## src/rtl/icache_stream_prefetcher_pkg.sv

```systemverilog
// Shared widths, FSM encodings and stream-buffer entry layout for the
// icache next-line prefetcher.
package icache_pf_pkg;

   localparam int unsigned LINE_W   = 256;
   localparam int unsigned OFFSET_W = 5;
   localparam int unsigned TAG_W    = 27;
   localparam int unsigned ADDR_W   = 32;

   localparam logic [1:0] D_IDLE_ENC = 2'b00;
   localparam logic [1:0] D_HIT_ENC  = 2'b01;
   localparam logic [1:0] D_MISS_ENC = 2'b10;
   localparam logic [0:0] P_IDLE_ENC = 1'b0;
   localparam logic [0:0] P_WAIT_ENC = 1'b1;

   typedef enum logic [1:0] {
      D_IDLE = D_IDLE_ENC,
      D_HIT  = D_HIT_ENC,
      D_MISS = D_MISS_ENC
   } demand_state_t;

   typedef enum logic [0:0] {
      P_IDLE = P_IDLE_ENC,
      P_WAIT = P_WAIT_ENC
   } pf_state_t;

   typedef struct packed {
      logic              valid;
      logic [TAG_W-1:0]  tag;
      logic [LINE_W-1:0] data;
   } pf_entry_t;

   function automatic logic [TAG_W-1:0] line_tag(input logic [ADDR_W-1:0] addr);
      return addr[ADDR_W-1:OFFSET_W];
   endfunction

endpackage

```

## src/rtl/icache_stream_prefetcher_if.sv

```systemverilog
// Line-read request/response bus; master issues read/address, slave returns
// a one-cycle resp with the line data.
interface icache_stream_prefetcher_if;
   import icache_pf_pkg::*;

   logic              read;
   logic [ADDR_W-1:0] address;
   logic              resp;
   logic [LINE_W-1:0] rdata;

   modport master (output read, output address, input resp, input rdata);
   modport slave  (input read, input address, output resp, output rdata);

endinterface

```

## src/rtl/icache_stream_prefetcher_buf.sv

```systemverilog
// DEPTH-entry FIFO of prefetched lines; only the head is exposed for lookup.
module pf_stream_buffer
   import icache_pf_pkg::*;
#(
   parameter int unsigned DEPTH = 2
) (
   input  logic                           clk,
   input  logic                           rst,
   input  logic                           push,
   input  logic                           pop,
   input  logic                           flush,
   input  logic [TAG_W-1:0]               push_tag,
   input  logic [LINE_W-1:0]              push_data,
   output logic                           head_valid,
   output logic [TAG_W-1:0]               head_tag,
   output logic [LINE_W-1:0]              head_data,
   output logic [$clog2(DEPTH+1)-1:0]     count,
   output logic                           full
);

   localparam int unsigned PTR_W = (DEPTH > 1) ? $clog2(DEPTH) : 1;
   localparam int unsigned CNT_W = $clog2(DEPTH + 1);

   pf_entry_t        entries [DEPTH];
   logic [PTR_W-1:0] head;
   logic [PTR_W-1:0] tail;

   function automatic logic [PTR_W-1:0] next_ptr(input logic [PTR_W-1:0] p);
      return (p == PTR_W'(DEPTH - 1)) ? '0 : p + 1'b1;
   endfunction

   always_comb begin
      head_valid = entries[head].valid;
      head_tag   = entries[head].tag;
      head_data  = entries[head].data;
      full       = (count == CNT_W'(DEPTH));
   end

   always_ff @(posedge clk) begin
      if (rst || flush) begin
         head  <= '0;
         tail  <= '0;
         count <= '0;
         for (int unsigned i = 0; i < DEPTH; i++) begin
            entries[i].valid <= 1'b0;
         end
      end else begin
         if (push) begin
            entries[tail] <= '{valid: 1'b1, tag: push_tag, data: push_data};
            tail          <= next_ptr(tail);
         end
         if (pop) begin
            entries[head].valid <= 1'b0;
            head                <= next_ptr(head);
         end
         case ({push, pop})
            2'b10:   count <= count + 1'b1;
            2'b01:   count <= count - 1'b1;
            default: count <= count;
         endcase
      end
   end

endmodule

```

## src/rtl/icache_stream_prefetcher.sv

```systemverilog
// Next-line icache prefetcher: serves demand hits from the stream-buffer head,
// forwards misses to the arbiter and refills the buffer with following lines.
module icache_stream_prefetcher
   import icache_pf_pkg::*;
#(
   parameter int unsigned DEPTH     = 2,
   parameter int unsigned PF_ENABLE = 1
) (
   input  logic                        clk,
   input  logic                        rst,
   icache_stream_prefetcher_if.slave   pf_icache,
   icache_stream_prefetcher_if.master  arb_icache,
   icache_stream_prefetcher_if.master  arb_pf
);

   localparam int unsigned CNT_W = $clog2(DEPTH + 1);

   demand_state_t     d_state;
   pf_state_t         p_state;
   logic              stream_active;
   logic [TAG_W-1:0]  next_pf_line;

   logic              head_valid;
   logic [TAG_W-1:0]  head_tag;
   logic [LINE_W-1:0] head_data;
   logic [CNT_W-1:0]  buf_count;
   logic              buf_full_unused;

   logic [TAG_W-1:0]  req_tag;
   logic              lookup;
   logic              hit;
   logic              flush;
   logic              push;
   logic              pop;
   logic              issue;

   always_comb begin
      req_tag = line_tag(pf_icache.address);
      // A pending prefetch may be filling the line being asked for, so the
      // lookup is held off until its data has landed in the buffer.
      lookup  = pf_icache.read && (d_state == D_IDLE) && (p_state != P_WAIT);
      hit     = head_valid && (head_tag == req_tag);
      flush   = lookup && !hit;
      pop     = (d_state == D_HIT);
      push    = (p_state == P_WAIT) && arb_pf.resp;
      issue   = (p_state == P_IDLE) && stream_active && (buf_count < CNT_W'(DEPTH))
                && (d_state == D_IDLE) && !pf_icache.read;
   end

   always_comb begin
      pf_icache.resp     = 1'b0;
      pf_icache.rdata    = '0;
      arb_icache.read    = 1'b0;
      arb_icache.address = '0;
      arb_pf.read        = 1'b0;
      arb_pf.address     = '0;
      case (d_state)
         D_HIT: begin
            pf_icache.resp  = 1'b1;
            pf_icache.rdata = head_data;
         end
         D_MISS: begin
            arb_icache.read    = 1'b1;
            arb_icache.address = pf_icache.address;
            pf_icache.resp     = arb_icache.resp;
            pf_icache.rdata    = arb_icache.resp ? arb_icache.rdata : '0;
         end
         default: ;
      endcase
      if (p_state == P_WAIT) begin
         arb_pf.read    = 1'b1;
         arb_pf.address = {next_pf_line, {OFFSET_W{1'b0}}};
      end
   end

   always_ff @(posedge clk) begin
      if (rst) begin
         d_state       <= D_IDLE;
         p_state       <= P_IDLE;
         stream_active <= 1'b0;
         next_pf_line  <= '0;
      end else begin
         case (d_state)
            D_IDLE: begin
               if (lookup) begin
                  d_state <= hit ? D_HIT : D_MISS;
                  if (!hit) begin
                     stream_active <= 1'b0;
                  end
               end
            end
            D_HIT: d_state <= D_IDLE;
            D_MISS: begin
               if (arb_icache.resp) begin
                  d_state       <= D_IDLE;
                  next_pf_line  <= req_tag + 1'b1;
                  stream_active <= (PF_ENABLE != 0) && (req_tag != '1);
               end
            end
            default: d_state <= D_IDLE;
         endcase

         case (p_state)
            P_IDLE: begin
               if (issue) begin
                  p_state <= P_WAIT;
               end
            end
            P_WAIT: begin
               if (arb_pf.resp) begin
                  p_state      <= P_IDLE;
                  next_pf_line <= next_pf_line + 1'b1;
                  if (next_pf_line == '1) begin
                     stream_active <= 1'b0;
                  end
               end
            end
            default: p_state <= P_IDLE;
         endcase
      end
   end

   pf_stream_buffer #(.DEPTH(DEPTH)) u_buf (
      .clk        (clk),
      .rst        (rst),
      .push       (push),
      .pop        (pop),
      .flush      (flush),
      .push_tag   (next_pf_line),
      .push_data  (arb_pf.rdata),
      .head_valid (head_valid),
      .head_tag   (head_tag),
      .head_data  (head_data),
      .count      (buf_count),
      .full       (buf_full_unused)
   );

endmodule

```

## src/flat_wrapper.sv

```systemverilog
// flat-port wrapper written by rule: the top's interface ports become plain ports
module icache_stream_prefetcher_flat import icache_pf_pkg::*;
#(
   parameter int unsigned DEPTH     = 2,
   parameter int unsigned PF_ENABLE = 1
)
  (clk, rst, pf_icache_read, pf_icache_address, pf_icache_resp, pf_icache_rdata, arb_icache_read, arb_icache_address, arb_icache_resp, arb_icache_rdata, arb_pf_read, arb_pf_address, arb_pf_resp, arb_pf_rdata);
  icache_stream_prefetcher_if pf_icache_i ();
  icache_stream_prefetcher_if arb_icache_i ();
  icache_stream_prefetcher_if arb_pf_i ();
  input  logic clk;
  input  logic rst;
  input wire logic [$bits(pf_icache_i.read)-1:0] pf_icache_read;
  input wire logic [$bits(pf_icache_i.address)-1:0] pf_icache_address;
  output wire logic [$bits(pf_icache_i.resp)-1:0] pf_icache_resp;
  output wire logic [$bits(pf_icache_i.rdata)-1:0] pf_icache_rdata;
  output wire logic [$bits(arb_icache_i.read)-1:0] arb_icache_read;
  output wire logic [$bits(arb_icache_i.address)-1:0] arb_icache_address;
  input wire logic [$bits(arb_icache_i.resp)-1:0] arb_icache_resp;
  input wire logic [$bits(arb_icache_i.rdata)-1:0] arb_icache_rdata;
  output wire logic [$bits(arb_pf_i.read)-1:0] arb_pf_read;
  output wire logic [$bits(arb_pf_i.address)-1:0] arb_pf_address;
  input wire logic [$bits(arb_pf_i.resp)-1:0] arb_pf_resp;
  input wire logic [$bits(arb_pf_i.rdata)-1:0] arb_pf_rdata;
  assign pf_icache_i.read = pf_icache_read;
  assign pf_icache_i.address = pf_icache_address;
  assign pf_icache_resp = pf_icache_i.resp;
  assign pf_icache_rdata = pf_icache_i.rdata;
  assign arb_icache_read = arb_icache_i.read;
  assign arb_icache_address = arb_icache_i.address;
  assign arb_icache_i.resp = arb_icache_resp;
  assign arb_icache_i.rdata = arb_icache_rdata;
  assign arb_pf_read = arb_pf_i.read;
  assign arb_pf_address = arb_pf_i.address;
  assign arb_pf_i.resp = arb_pf_resp;
  assign arb_pf_i.rdata = arb_pf_rdata;
  icache_stream_prefetcher #(.DEPTH(DEPTH), .PF_ENABLE(PF_ENABLE)) u_core (.clk(clk), .rst(rst), .pf_icache(pf_icache_i), .arb_icache(arb_icache_i), .arb_pf(arb_pf_i));
endmodule
```

## config.mk

```make
export PLATFORM = asap7
export DESIGN_NAME = icache_stream_prefetcher_flat
export DESIGN_NICKNAME = d
export VERILOG_FILES = /design/src/rtl/icache_stream_prefetcher_pkg.sv /design/src/rtl/icache_stream_prefetcher_if.sv /design/src/rtl/icache_stream_prefetcher_buf.sv /design/src/rtl/icache_stream_prefetcher.sv /design/src/flat_wrapper.sv
export SDC_FILE = /design/constraint.sdc
export NUM_CORES = 1
export LEC_CHECK = 0
export ABC_AREA = 1
export BUFFER_PORTS_ARGS = -buffer_cell BUFx2_ASAP7_75t_R
export CORE_MARGIN = 1.2
export CORE_UTILIZATION = 55
export CORNER = TC
export CTS_BUF_LIST = BUFx8_ASAP7_75t_R
export CTS_CLUSTER_DIAMETER = 5
export DETAILED_ROUTE_END_ITERATION = 10
export GPL_ROUTABILITY_DRIVEN = 0
export GPL_TIMING_DRIVEN = 0
export HOLD_SLACK_MARGIN = 5.0
export MAX_ROUTING_LAYER = M5
export PLACE_DENSITY = 0.88
export SLEW_MARGIN = 20
export SYNTH_ARGS = -nofsm -noshare
export SYNTH_HDL_FRONTEND = slang
export SYNTH_SLANG_ARGS = --single-unit
```

## constraint.sdc

```tcl
# times in ps, capacitances in fF
create_clock -name clk -period 720 [get_ports clk]
set_clock_uncertainty 20 [all_clocks]
set_input_delay 72 -clock clk [delete_from_list [all_inputs] [get_ports clk]]
set_output_delay 72 -clock clk [all_outputs]
set_load 1 [all_outputs]
```

==> Word-level counts from Yosys, hierarchy flattened <==
Memory sizes are Yosys's and may differ from the RTL's. A register that Yosys moved wholly into a read port is not among the register bits.
Cells that the tools add are included.
{ "word_totals": {"mem_bits_rw": 568, "output_inout_bits": 323, "mem_bits_ro": 0, "wordCells": 86, "latch_bits": 0, "n_memories": 1, "register_bits": 35} }
{ "op_classes": {"reduce_logical": 17, "n_lt_le_gt_ge": 1, "n_bitwise": 1, "muxes": 44, "addsub": 6, "n_mul": 0, "div_mod_pow": 0, "n_eq_ne": 9, "shift": 0} }
{ "mem_list": {"columns": ["name", "words", "word_bits", "read_ports", "rd_clocked_by_memory_dff", "wr", "line", "rtl"], "rows": [
  ["u_core.u_buf.entries", 2, 284, 1, 1, 2, "icache_stream_prefetcher_buf.sv:24", "pf_entry_t entries [DEPTH];"]
]} }
{ "op_table": {"columns": ["cell", "count"], "rows": [
  ["284-bit two-way mux", 2],
  ["284-bit OR reduction", 2],
  ["256-bit case mux with 2 select lines", 1],
  ["256-bit two-way mux", 1],
  ["27-bit two-way mux", 4],
  ["32-bit two-way mux", 2],
  ["27-bit by 1-bit adder with 27-bit output (second input constant)", 2],
  ["27-bit == test", 1],
  ["27-bit == test (second input constant)", 1],
  ["27-bit inequality test (second input constant)", 1],
  ["1-bit two-way mux", 24],
  ["2-bit two-way mux", 5],
  ["1-bit logical AND", 9],
  ["2-bit case mux with 2 select lines", 2],
  ["1-bit case mux with 2 select lines", 3],
  ["2-bit by 1-bit == test with 1-bit output (second input constant)", 2],
  ["2-bit == test (second input constant)", 2],
  ["1-bit adder (second input constant)", 2],
  ["2-bit by 1-bit adder with 2-bit output (second input constant)", 1],
  ["1-bit zero test", 2],
  ["2-bit zero test", 1],
  ["2-bit < comparator (second input constant)", 1],
  ["2-bit by 1-bit inequality test with 1-bit output (second input constant)", 1],
  ["2-bit inequality test (second input constant)", 1],
  ["other kinds (5)", 5]
]} }

==> Depth between registers and ports, before layout <==
Gate-level depths: netlist of the first run.
{ "depth": {"depth_word": 9, "depth_mapped": 17, "depth_no_buf": 13} }

==> Hierarchy <==
A second synthesis of the first run with hierarchy kept.
{ "hier_totals": {"cells_unflattened": 3664, "area_unflattened_um2": 451.586} }
{ "by_module_without_submodules": {"columns": ["mod", "area_each_um2", "instances", "cells_each"], "rows": [
  ["pf_stream_buffer", 357.050, 1, 2774],
  ["icache_stream_prefetcher", 94.537, 1, 890]
]} }

==> Worst setup path before layout of the first run <==
OpenSTA, ideal clock, no wires.
{ "synth_timing": {"kind": "register -> register", "start": "reg with a tool-made name", "end": "mem u_core.u_buf.entries[0][212] (netlist bit)", "arrival_ps": 379.4, "path_slack_ps": 300.0, "n_path_buf": 6, "path_stages_with_launch": 18, "setup_ps": 20.6, "synth_period_minus_slack_ps": 420.0, "path_cell_list": "DFFHQNx1 -> BUFx3 -> BUFx6f -> BUFx6f -> BUFx6f -> NOR2x1 -> OAI21x1 -> NAND2x1 -> NOR2x1 -> NAND2x1 -> NOR2x1 -> NAND2x1 -> OAI21x1 -> NAND2x2 -> BUFx4f -> BUFx3 -> OAI21x1 -> NAND2x1"} }
{ "synth_lines": {"columns": ["item", "line"], "rows": [
  ["end, declared", "icache_stream_prefetcher_buf.sv:24"]
]} }

==> Worst setup path after layout of the first run <==
{ "layout_timing": {"start": "reg u_core.d_state[0]", "end": "out pf_icache_rdata[159]"} }
{ "layout_between": {"elab_chain_cells": 2, "word_cells_on_any_way": 3, "cone_classes": "eq/ne: 2; mux: 1"} }
{ "layout_lines": {"columns": ["item", "line", "rtl"], "rows": [
  ["start, declared", "icache_stream_prefetcher.sv:18", "demand_state_t d_state;"],
  ["start signal, assigned", "icache_stream_prefetcher.sv:86", "d_state <= hit ? D_HIT : D_MISS;"],
  ["2-bit == test / 2-bit by 1-bit == test with 1-bit output (equally long branches)", "icache_stream_prefetcher.sv:57", "case (d_state)"],
  ["256-bit case mux with 2 select lines (*)", "icache_stream_prefetcher.sv:57", null],
  ["end, declared", "flat_wrapper.sv:16", "output wire logic [$bits(pf_icache_i.rdata)-1:0] pf_icache_rdata;"]
]} }
Every way passes the cells marked *; elsewhere a longest branch is shown, timed or not.

==> results_dict.tcl, run 1 <==
set metrics [dict create \
    final.min_clock_period_ps 630.9 \
    switchingPower_mw 0.8148 \
    start_util_pct 55.46 \
    ys_ff_latch 604 \
    cts.repair.resized 0 \
    synth_area_per_cell_um2 0.1217 \
    dp_slack_ps 206.0 \
    tightest_slew_ps 106.8 \
    critPathRequiredTime_ps 628 \
    vias_per_cell 7.713 \
    crit_type "reg2out" \
    intPower_mw 1.901 \
    critPathTopFamily "buffers and inverters" \
    slew-limit-headroom_pct 66.64 \
    maxSlewViolCount 0 \
    period_share_pct 87.62 \
    layout_commonest_cell "BUFx2" \
    yosysUniqueCellTypes 33 \
    drt-pass1-iter-count 5 \
    ys.flop_type "DFFHQNx1" \
    fp.dieH_um 35.02 \
    area_growth_pct 23.20 \
    die_w_um 35.02 \
    max_cap_viol_count 0 \
    hold_viol 0 \
    postCtsHoldBufs 528 \
    hp-class "in2reg" \
    overflow 0 \
    rows 120 \
    cts_tree "done" \
    grt_pass1_vias 47840 \
    seqPwrFrac_pct 42.5 \
    total_power_mw 2.717 \
    synthCells 4807 \
    peakVddDrop_v 0.002362 \
    setup_viol 0 \
    p_clk_share_pct 38.4 \
    path_buf_inv 7 \
    synthesis.area_um2 585.1 \
    slowest_stage "BUFx2" \
    start_kind "flop" \
    cp_max_fo 10 \
    cp_common_cell "BUFx2" \
    die-area_um2 1226 \
    wl_per_cell_um 2.880 \
    post-dp-hpwl_mm 14.33 \
    grt_pass1_wl_mm 27.76 \
    path_clk_slew_ps 17 \
    grt.total_usage_pct 23.52 \
    powerDensity_nw_per_um2 3769 \
    finalWorstSetupSlack_ps 89.15 \
    ios 872 \
    drtIter0Drc 1020 \
    cts_buffers 98 \
    leakagePower_nw 654.3 \
    remaining_drc_errors 0 \
    p_sw_share_pct 29.99 \
    max_freq_mhz 1585 \
    placedCellCount 5964 \
    clk_latency_ps 101 \
    outcome "finished, final reports clean" \
    clockRootBuffer "BUFx8" \
    drtAntennaViolNets 0 \
    async_flop_share_pct 0 \
    vias 51470 \
    port_buffers 852 \
    ctsHtreeMaxLevel 3 \
    arrival_ps 539 \
    grt_max_degree 13 \
    drt_wl_total_mm 19.22 \
    antenna_cells 0 \
    path_cells "BUFx2 > INVx1 > NOR2x1 > NAND2x1 > BUFx2 > INVx1 > BUFx2 > BUFx2 > AO32x1 > BUFx2" \
    ys_warn_count 1 \
    rsz0062_at_grt "false" \
    endpoint_kind "primary output" \
    cts_setup_buffers 0 \
    coreArea_um2 1055 \
    clockBufferDepth 3 \
    finalSetupTns_ps 0 \
    most-common-layout-cells "BUFx2 (1,674), NAND2x1 (1,242), INVx1 (681), OAI21x1 (609), DFFHQNx1 (604)" \
    cts_sinks 604 \
    comb_power_share_pct 19.1 \
    ys_seq_area_share_pct 30.10 \
    critical-path-max-stage-delay_ps 58 \
    utilization_pct 68.33 \
    nNetsFinal 6840 \
    instances_no_fill 6673 \
    drive_above_1_share_pct 32.09 \
]
synthesized netlist by cell type, drive strengths merged (15+ instances only):
library cell	number	area share (%)
INV	672	5.0
AND2	35	0.52
AO32	259	5.2
NAND2	1243	19
NAND3	583	16
OA21	20	0.35
AOI21	68	1.4
OAI21	609	12
NOR2	134	2.0
BUF	417	6.0
XOR2	15	0.41
AO21	36	0.54
DFFHQN	604	30
AND3	74	1.1
registers in the layout (all words and copies together) (netlist names), named ones only:
register              cells
u_core.d_state            2
u_core.u_buf.head         1
u_core.u_buf.entries    568
u_core.next_pf_line      27
u_core.u_buf.tail         1
u_core.u_buf.count        2
u_core.stream_active      1
u_core.p_state            1
power groups by stage:
stage / sequential [mW] / clock, mW / combinational (mW)
floorplan: 1.18 / 0 / 0.316
CTS: 1.15 / 1.03 / 0.508
global placement: 1.18 / 0 / 0.448
detailed placement: 1.19 / 0 / 0.455
global route: 1.16 / 1.07 / 0.534
finish: 1.16 / 1.04 / 0.518
per-stage QoR:
stage / hold slack, ps / area, µm²
after floorplan: 41.24 / 585.3
after global routing: 7.871 / 720.8
after detailed placement: 46.12 / 656.2
after global placement: 43.95 / 656.2
after CTS: 5.356 / 720.8
final: 13.54 / 720.8
cell type report:
cell class	count	area, µm²
multi-input cells	3113	344.5
fillers	4399	334.2
flip-flops and latches	604	176.1
repair buffers	1380	100.6
plain buffers	417	35.02
inverters	672	29.42
clock buffers	115	20.12
well taps	301	8.777
clock inverters	66	6.065
tie cells	5	0.2187
worst reg2reg max path, stage by stage, from the launching register on:
cell	delay [ps]
DFFHQNx1	48
BUFx3	25
BUFx6f	25
BUFx6f	35
BUFx6f	32
NOR2x1	21
OAI21x1	12
NAND2x1	17
NOR2x1	13
NAND2x1	17
NOR2x1	15
NAND2x1	18
OAI21x1	22
NAND2x2	42
BUFx4f	55
BUFx6f	47
OAI21x1	18
NAND2x1	17
routing by layer:
metal  global-route usage [%]  vias up  routed length, µm
M7                          -        -                  0
M6                          -        0                  0
M5                      6.829        0               1259
M4                      7.368     1087               3145
M3                      36.76     5089               9152
M2                      37.49    26690               5663
M1                          -    18600                  -
logic make-up (layout without fill, tap and decap cells):
kind of cell | count (synthesis) | after routing | synth area share, %
and+or+nand+nor | 2097 | 2097 | 38.68
xor gates and xnor gates | 16 | 16 | 0.4386
buffers and inverters | 1089 | 2650 | 11.01
DFF | 604 | 604 | 30.10
AOI/OAI and AO/OA | 1000 | 1000 | 19.76
other | 1 | 5 | 0.007476
final timing paths:
check	start	cells after the start	endpoint	slack, ps
worst max-delay path	u_core.d_state[0]$_SDFFE_PP0P_	10	pf_icache_rdata[159]	89
worst min-delay path	arb_pf_rdata[238]	5	u_core.u_buf.entries[1][238]$_DFFE_PP_	14
worst max register to register	flop	17	u_core.u_buf.entries[1][236]$_DFFE_PP_	207
worst min register to register	u_core.u_buf.entries[1][229]$_DFFE_PP_	3	u_core.u_buf.entries[1][229]$_DFFE_PP_	46
(Power assumes the default switching activity.)
==> run 2: changes to the inputs <==
--- a/config.mk
+++ b/config.mk
@@ -7,6 +7,7 @@
 export LEC_CHECK = 0
 export ABC_AREA = 1
 export BUFFER_PORTS_ARGS = -buffer_cell BUFx2_ASAP7_75t_R
+export CORE_ASPECT_RATIO = 1.2
 export CORE_MARGIN = 1.2
 export CORE_UTILIZATION = 55
 export CORNER = TC
==> run 2 against run 1 <==
  * Register-to-register slack got worse by 2 ps
  * Die area about the same
  * Core utilization about the same
  * Combinational power about the same
  * Routed wire length decreased by 2.0%
  * Clock power decreased by 12%
  * Total power decreased by 5.0%
  * Largest cell class unchanged
==> results_dict.tcl, run 2 (same netlist as run 1, synthesis figures left out) <==
set metrics [dict create \
    outcome "finished, final reports clean" \
    peakVddDrop_v 0.002003 \
    layout_commonest_cell "BUFx2" \
    cts_tree "done" \
    die-area_um2 1227 \
    fill_cells 4487 \
    rsz0062_at_grt "false" \
    cts_setup_buffers 0 \
    drt-pass1-iter-count 7 \
    finalSetupTns_ps 0 \
    cts_sinks 604 \
    ctsHtreeMaxLevel 3 \
    cts_buffers 84 \
    overflow 0 \
    max_cap_viol_count 0 \
    endpoint_kind "primary output" \
    dr_wl_m4_mm 2.695 \
    area_growth_pct 22.61 \
    remaining_drc_errors 0 \
    path_clk_slew_ps 16 \
    critPathTopFamily "buffers and inverters" \
    ios 872 \
    port_buffers 852 \
    most-common-layout-cells "BUFx2 (1,670), NAND2x1 (1,242), INVx1 (685), OAI21x1 (609), DFFHQNx1 (604)" \
    drtIter0Drc 1006 \
    rows 131 \
    drtAntennaViolNets 0 \
    wl_per_cell_um 2.824 \
    cp_max_fo 10 \
    final.min_clock_period_ps 613.7 \
    vias_per_cell 7.620 \
    path_cells "BUFx2 > INVx1 > NOR2x1 > NAND2x1 > BUFx2 > INVx1 > BUFx2 > BUFx2 > AO32x1 > BUFx2" \
    clockRootBuffer "BUFx8" \
    hold_viol 0 \
    nNetsFinal 6822 \
    tightest_slew_ps 106.4 \
    largest_register_ffs 568 \
    post-dp-hpwl_mm 14.21 \
    slowest_stage "BUFx2" \
    critical-path-max-stage-delay_ps 54 \
    hp-class "in2reg" \
    grt_pass1_vias 47180 \
    grt_max_degree 13 \
    wl_m3_mm 9.332 \
    grt_pass1_wl_mm 27.37 \
    grt.total_usage_pct 23.18 \
    start_util_pct 55.70 \
    setup_viol 0 \
    clockBufferDepth 3 \
    clk_latency_ps 96 \
    cp_common_cell "BUFx2" \
    maxSlewViolCount 0 \
    fp.dieH_um 38.13 \
    drt_wl_total_mm 18.83 \
    slew-limit-headroom_pct 66.74 \
    critPathRequiredTime_ps 628 \
    cts.repair.resized 0 \
    largest_registers "u_core.u_buf.entries: 568 flops, u_core.next_pf_line: 27 flops" \
    placedCellCount 5991 \
    multiInputGateArea_um2 344.5 \
    start_kind "flop" \
    drive_above_1_share_pct 31.67 \
    max_freq_mhz 1629 \
    instances_no_fill 6666 \
    die_w_um 32.17 \
    period_share_pct 85.24 \
    crit_type "reg2out" \
    powerDensity_nw_per_um2 3596 \
    m2_length_mm 5.732 \
    vias 50790 \
    path_buf_inv 7 \
    largest-register "u_core.u_buf.entries" \
    seq_area_um2 176.1 \
    antenna_cells 0 \
    coreArea_um2 1050 \
    arrival_ps 522 \
    leakagePower_nw 648.1 \
]
==> run 2: stage by stage <==
step,hold slack (ps),util (%),setup WS (ps),total power [mW],instance area (µm²)
detailed placement,45.26,62.54,213.2,1.639,656.9
CTS,5.098,68.29,107.5,2.563,717.4
floorplan,41.24,-,300.0,1.495,585.3
global route,8.690,68.29,85.65,2.631,717.4
finish,15.31,68.29,106.3,2.580,717.4
global placement,43.89,62.54,215.9,1.633,656.9
==> run 2: what timing repair did <==
action	CTS	global route
endpoints found under the setup margin	0	0
hold endpoints to repair	526	0
hold buffers	524	0
==> run 2: area by class of cell <==
type,count,share of cell area [%]
Inverter,672,4.101
Sequential cell,604,24.55
Buffer,417,4.882
Timing Repair Buffer,1376,13.98
Clock buffer,96,2.341
Multi-Input combinational cell,3113,48.02
Tap cell,328,1.333
Tie cell,5,0.03049
Clock inverter,55,0.7581
==> run 2: path summary, 6_finish.rpt <==
| check | start | to | slack (ps) | cells after the start |
|---|---|---|---|---|
| setup / recovery | u_core.d_state[0]$_SDFFE_PP0P_ | pf_icache_rdata[157] | 106 | 10 |
| setup reg to reg | flop | u_core.u_buf.entries[1][215]$_DFFE_PP_ | 205 | 17 |
| hold / removal | pf_icache_address[23] | u_core.next_pf_line[18]$_SDFF_PP0_ | 15 | 4 |
| hold reg to reg | u_core.u_buf.entries[0][282]$_DFFE_PP_ | u_core.u_buf.entries[0][282]$_DFFE_PP_ | 45 | 3 |
==> run 2: layer usage <==
metal | GRT usage, % | part of all wire [%] | vias to the layer above
M1 | - | - | 18550
M3 | 38.14 | 50 | 4599
M2 | 37.57 | 30 | 26810
M5 | 5.539 | 5.7 | 0
M7 | - | 0 | -
M6 | - | 0 | 0
M4 | 5.143 | 14 | 834
==> run 2: tightest hold or removal path, delay by kind of cell <==
family,cells,cell delay (ps)
buf+inv,2,42
compound gates,2,28
==> run 2: where the power goes <==
part	total [mW]	leakage (nW)	internal (mW)	switching [mW]
Combinational	0.516	488	0.218	0.297
Sequential	1.15	133	1.11	0.0471
Clock	0.911	27.3	0.480	0.431
Total	2.58	648	1.80	0.775
==> run 3: changes to the inputs <==
--- a/config.mk
+++ b/config.mk
@@ -9,7 +9,7 @@
 export BUFFER_PORTS_ARGS = -buffer_cell BUFx2_ASAP7_75t_R
 export CORE_ASPECT_RATIO = 1.2
 export CORE_MARGIN = 1.2
-export CORE_UTILIZATION = 55
+export CORE_UTILIZATION = 60
 export CORNER = TC
 export CTS_BUF_LIST = BUFx8_ASAP7_75t_R
 export CTS_CLUSTER_DIAMETER = 5
@@ -18,7 +18,7 @@
 export GPL_TIMING_DRIVEN = 0
 export HOLD_SLACK_MARGIN = 5.0
 export MAX_ROUTING_LAYER = M5
-export PLACE_DENSITY = 0.88
+export PLACE_DENSITY = 0.94
 export SLEW_MARGIN = 20
 export SYNTH_ARGS = -nofsm -noshare
 export SYNTH_HDL_FRONTEND = slang
==> run 3 against run 2 <==
  * Die area is 7.8% lower
  * Fmax grew 0.84%
  * Clock-buffer cell count down 2
  * Setup slack gained 5.1 ps
  * First-iteration DRC count is 25% higher
  * Total power up 0.33%
  * Critical path depth unchanged
  * Worst hold slack got worse by 0.57 ps
  * Via count increased by 5.1%
  * Sequential power hardly changed
  * Sequential cell count stayed put
  * Critical path type unchanged
==> results_dict.tcl, run 3 (same netlist as run 1, synthesis figures left out) <==
set metrics [dict create \
    outcome "finished, final reports clean" \
    largest_register_ffs 568 \
    p_sw_share_pct 30.65 \
    port_buffers 852 \
    most-common-layout-cells "BUFx2 (1,671), NAND2x1 (1,242), INVx1 (690), OAI21x1 (609), DFFHQNx1 (604)" \
    slowest_stage "BUFx2" \
    fp.dieH_um 36.61 \
    cp_max_fo 10 \
    nNetsFinal 6823 \
    die-area_um2 1131 \
    setup_viol 0 \
    antenna_cells 0 \
    final.min_clock_period_ps 608.6 \
    ios 872 \
    drt_wl_total_mm 20.25 \
    critPathTopFamily "buffers and inverters" \
    period_share_pct 84.53 \
    grt_pass1_wl_mm 29.47 \
    p_clk_share_pct 35.0 \
    arrival_ps 517 \
    drtAntennaViolNets 0 \
    wl_per_cell_um 3.042 \
    area_growth_pct 22.43 \
    endpoint_kind "primary output" \
    rows 126 \
    path_cells "BUFx2 > INVx1 > NOR2x1 > NAND2x1 > BUFx2 > INVx1 > BUFx2 > BUFx2 > AO32x1 > BUFx2" \
    min_from "pf_icache_address[22]" \
    cp_common_cell "BUFx2" \
    die_w_um 30.91 \
    regToRegEndpoint "u_core.u_buf.entries[0][189]$_DFFE_PP_" \
    switchingPower_mw 0.7932 \
    crit_type "reg2out" \
    max_freq_mhz 1643 \
    cts_buffers 84 \
    finalSetupTns_ps 0 \
    clk_latency_ps 97 \
    start_util_pct 60.43 \
    grt.total_usage_pct 26.92 \
    critical-path-max-stage-delay_ps 58 \
    hold_slack_ps 14.75 \
    slew-limit-headroom_pct 65.35 \
    largest-register "u_core.u_buf.entries" \
    seqPwrFrac_pct 44.7 \
    maxSlewViolCount 0 \
    powerDensity_nw_per_um2 3613 \
    remaining_drc_errors 0 \
    hp-class "in2reg" \
    drive_above_1_share_pct 31.62 \
    max_cap_viol_count 0 \
    path_buf_inv 7 \
    cts_sinks 604 \
    r2r_slack_ps 208 \
    post-dp-hpwl_mm 14.10 \
    whs_path_depth 4 \
    clockBufferDepth 3 \
    overflow 0 \
    vias_per_cell 8.021 \
    largest_registers "u_core.u_buf.entries: 568 flops, u_core.next_pf_line: 27 flops" \
    grt_max_degree 13 \
    coreArea_um2 968.1 \
    hold_viol 0 \
    clockRootBuffer "BUFx8" \
    tightest_slew_ps 110.9 \
    critPathRequiredTime_ps 628 \
    path_clk_slew_ps 15 \
    ctsHtreeMaxLevel 3 \
    min_to "u_core.next_pf_line[17]$_SDFF_PP0_" \
    cts_tree "done" \
    drtIter0Drc 1261 \
    layout_commonest_cell "BUFx2" \
    worstRegToRegCells 16 \
    grt_pass1_vias 49380 \
    cts_setup_buffers 0 \
    comb_power_share_pct 20.3 \
    leakagePower_nw 647.6 \
    intPower_mw 1.794 \
    vias 53390 \
    rsz0062_at_grt "false" \
    start_kind "flop" \
    drt-pass1-iter-count 7 \
    peakVddDrop_v 0.001819 \
]
run 3: layout make-up:
type | instances | area [µm²]
multi-input cells | 3113 | 344.5
fillers | 3481 | 251.8
flip-flops and latches | 604 | 176.1
repair buffers | 1377 | 100.4
plain buffers | 417 | 35.02
inverters | 672 | 29.42
clock buffers | 94 | 16.45
well taps | 316 | 9.215
clock inverters | 59 | 5.030
tie cells | 5 | 0.2187
run 3: tightest hold or removal path, delay by kind of cell:
kind            cells  cell delay [ps]
compound gates      2               33
buf+inv             1               26
simple gates        1               11
run 3: worst max path at each step:
stage	from	endpoint	slack, ps	cells past startpoint
global placement	flop	u_core.u_buf.entries[1][160]$_DFFE_PP_	221	17
global route	u_core.d_state[0]$_SDFFE_PP0P_	pf_icache_rdata[155]	93	10
CTS	u_core.d_state[0]$_SDFFE_PP0P_	pf_icache_rdata[167]	116	10
finish	u_core.d_state[0]$_SDFFE_PP0P_	pf_icache_rdata[91]	111	10
detailed placement	flop	u_core.u_buf.entries[1][160]$_DFFE_PP_	216	17
floorplan	flop	u_core.u_buf.entries[0][212]$_DFFE_PP_	300	17
run 3: per-stage QoR:
step	total power, mW	util (%)	area [µm²]	setup WS, ps	cells
after global placement	1.631	67.82	656.6	220.7	5979
after detailed placement	1.639	67.82	656.6	216.0	5979
after CTS	2.548	73.99	716.3	116.3	6657
after global routing	2.625	73.99	716.3	92.81	6657
final	2.588	73.99	716.3	111.4	6657
after floorplan	1.495	-	585.3	300.0	4811
run 3: timing repair:
action,in CTS,in global routing
hold buffers,525,0
gates resized for setup,0,0
hold endpoints to repair,525,0
run 3: per-layer routing:
layer,wire length (µm),GRT usage (%)
M4,3201,6.116
M3,10180,45.00
M6,0,-
M7,0,-
M5,1298,7.443
M2,5572,41.80
run 3: power groups by stage:
stage | Clock [mW] | Combinational (mW) | Sequential (mW)
2_1_floorplan | 0 | 0.316 | 1.18
3_3_place_gp | 0 | 0.447 | 1.18
3_5_place_dp | 0 | 0.454 | 1.19
4_1_cts | 0.887 | 0.508 | 1.15
5_1_grt | 0.929 | 0.538 | 1.16
6_report | 0.906 | 0.526 | 1.16
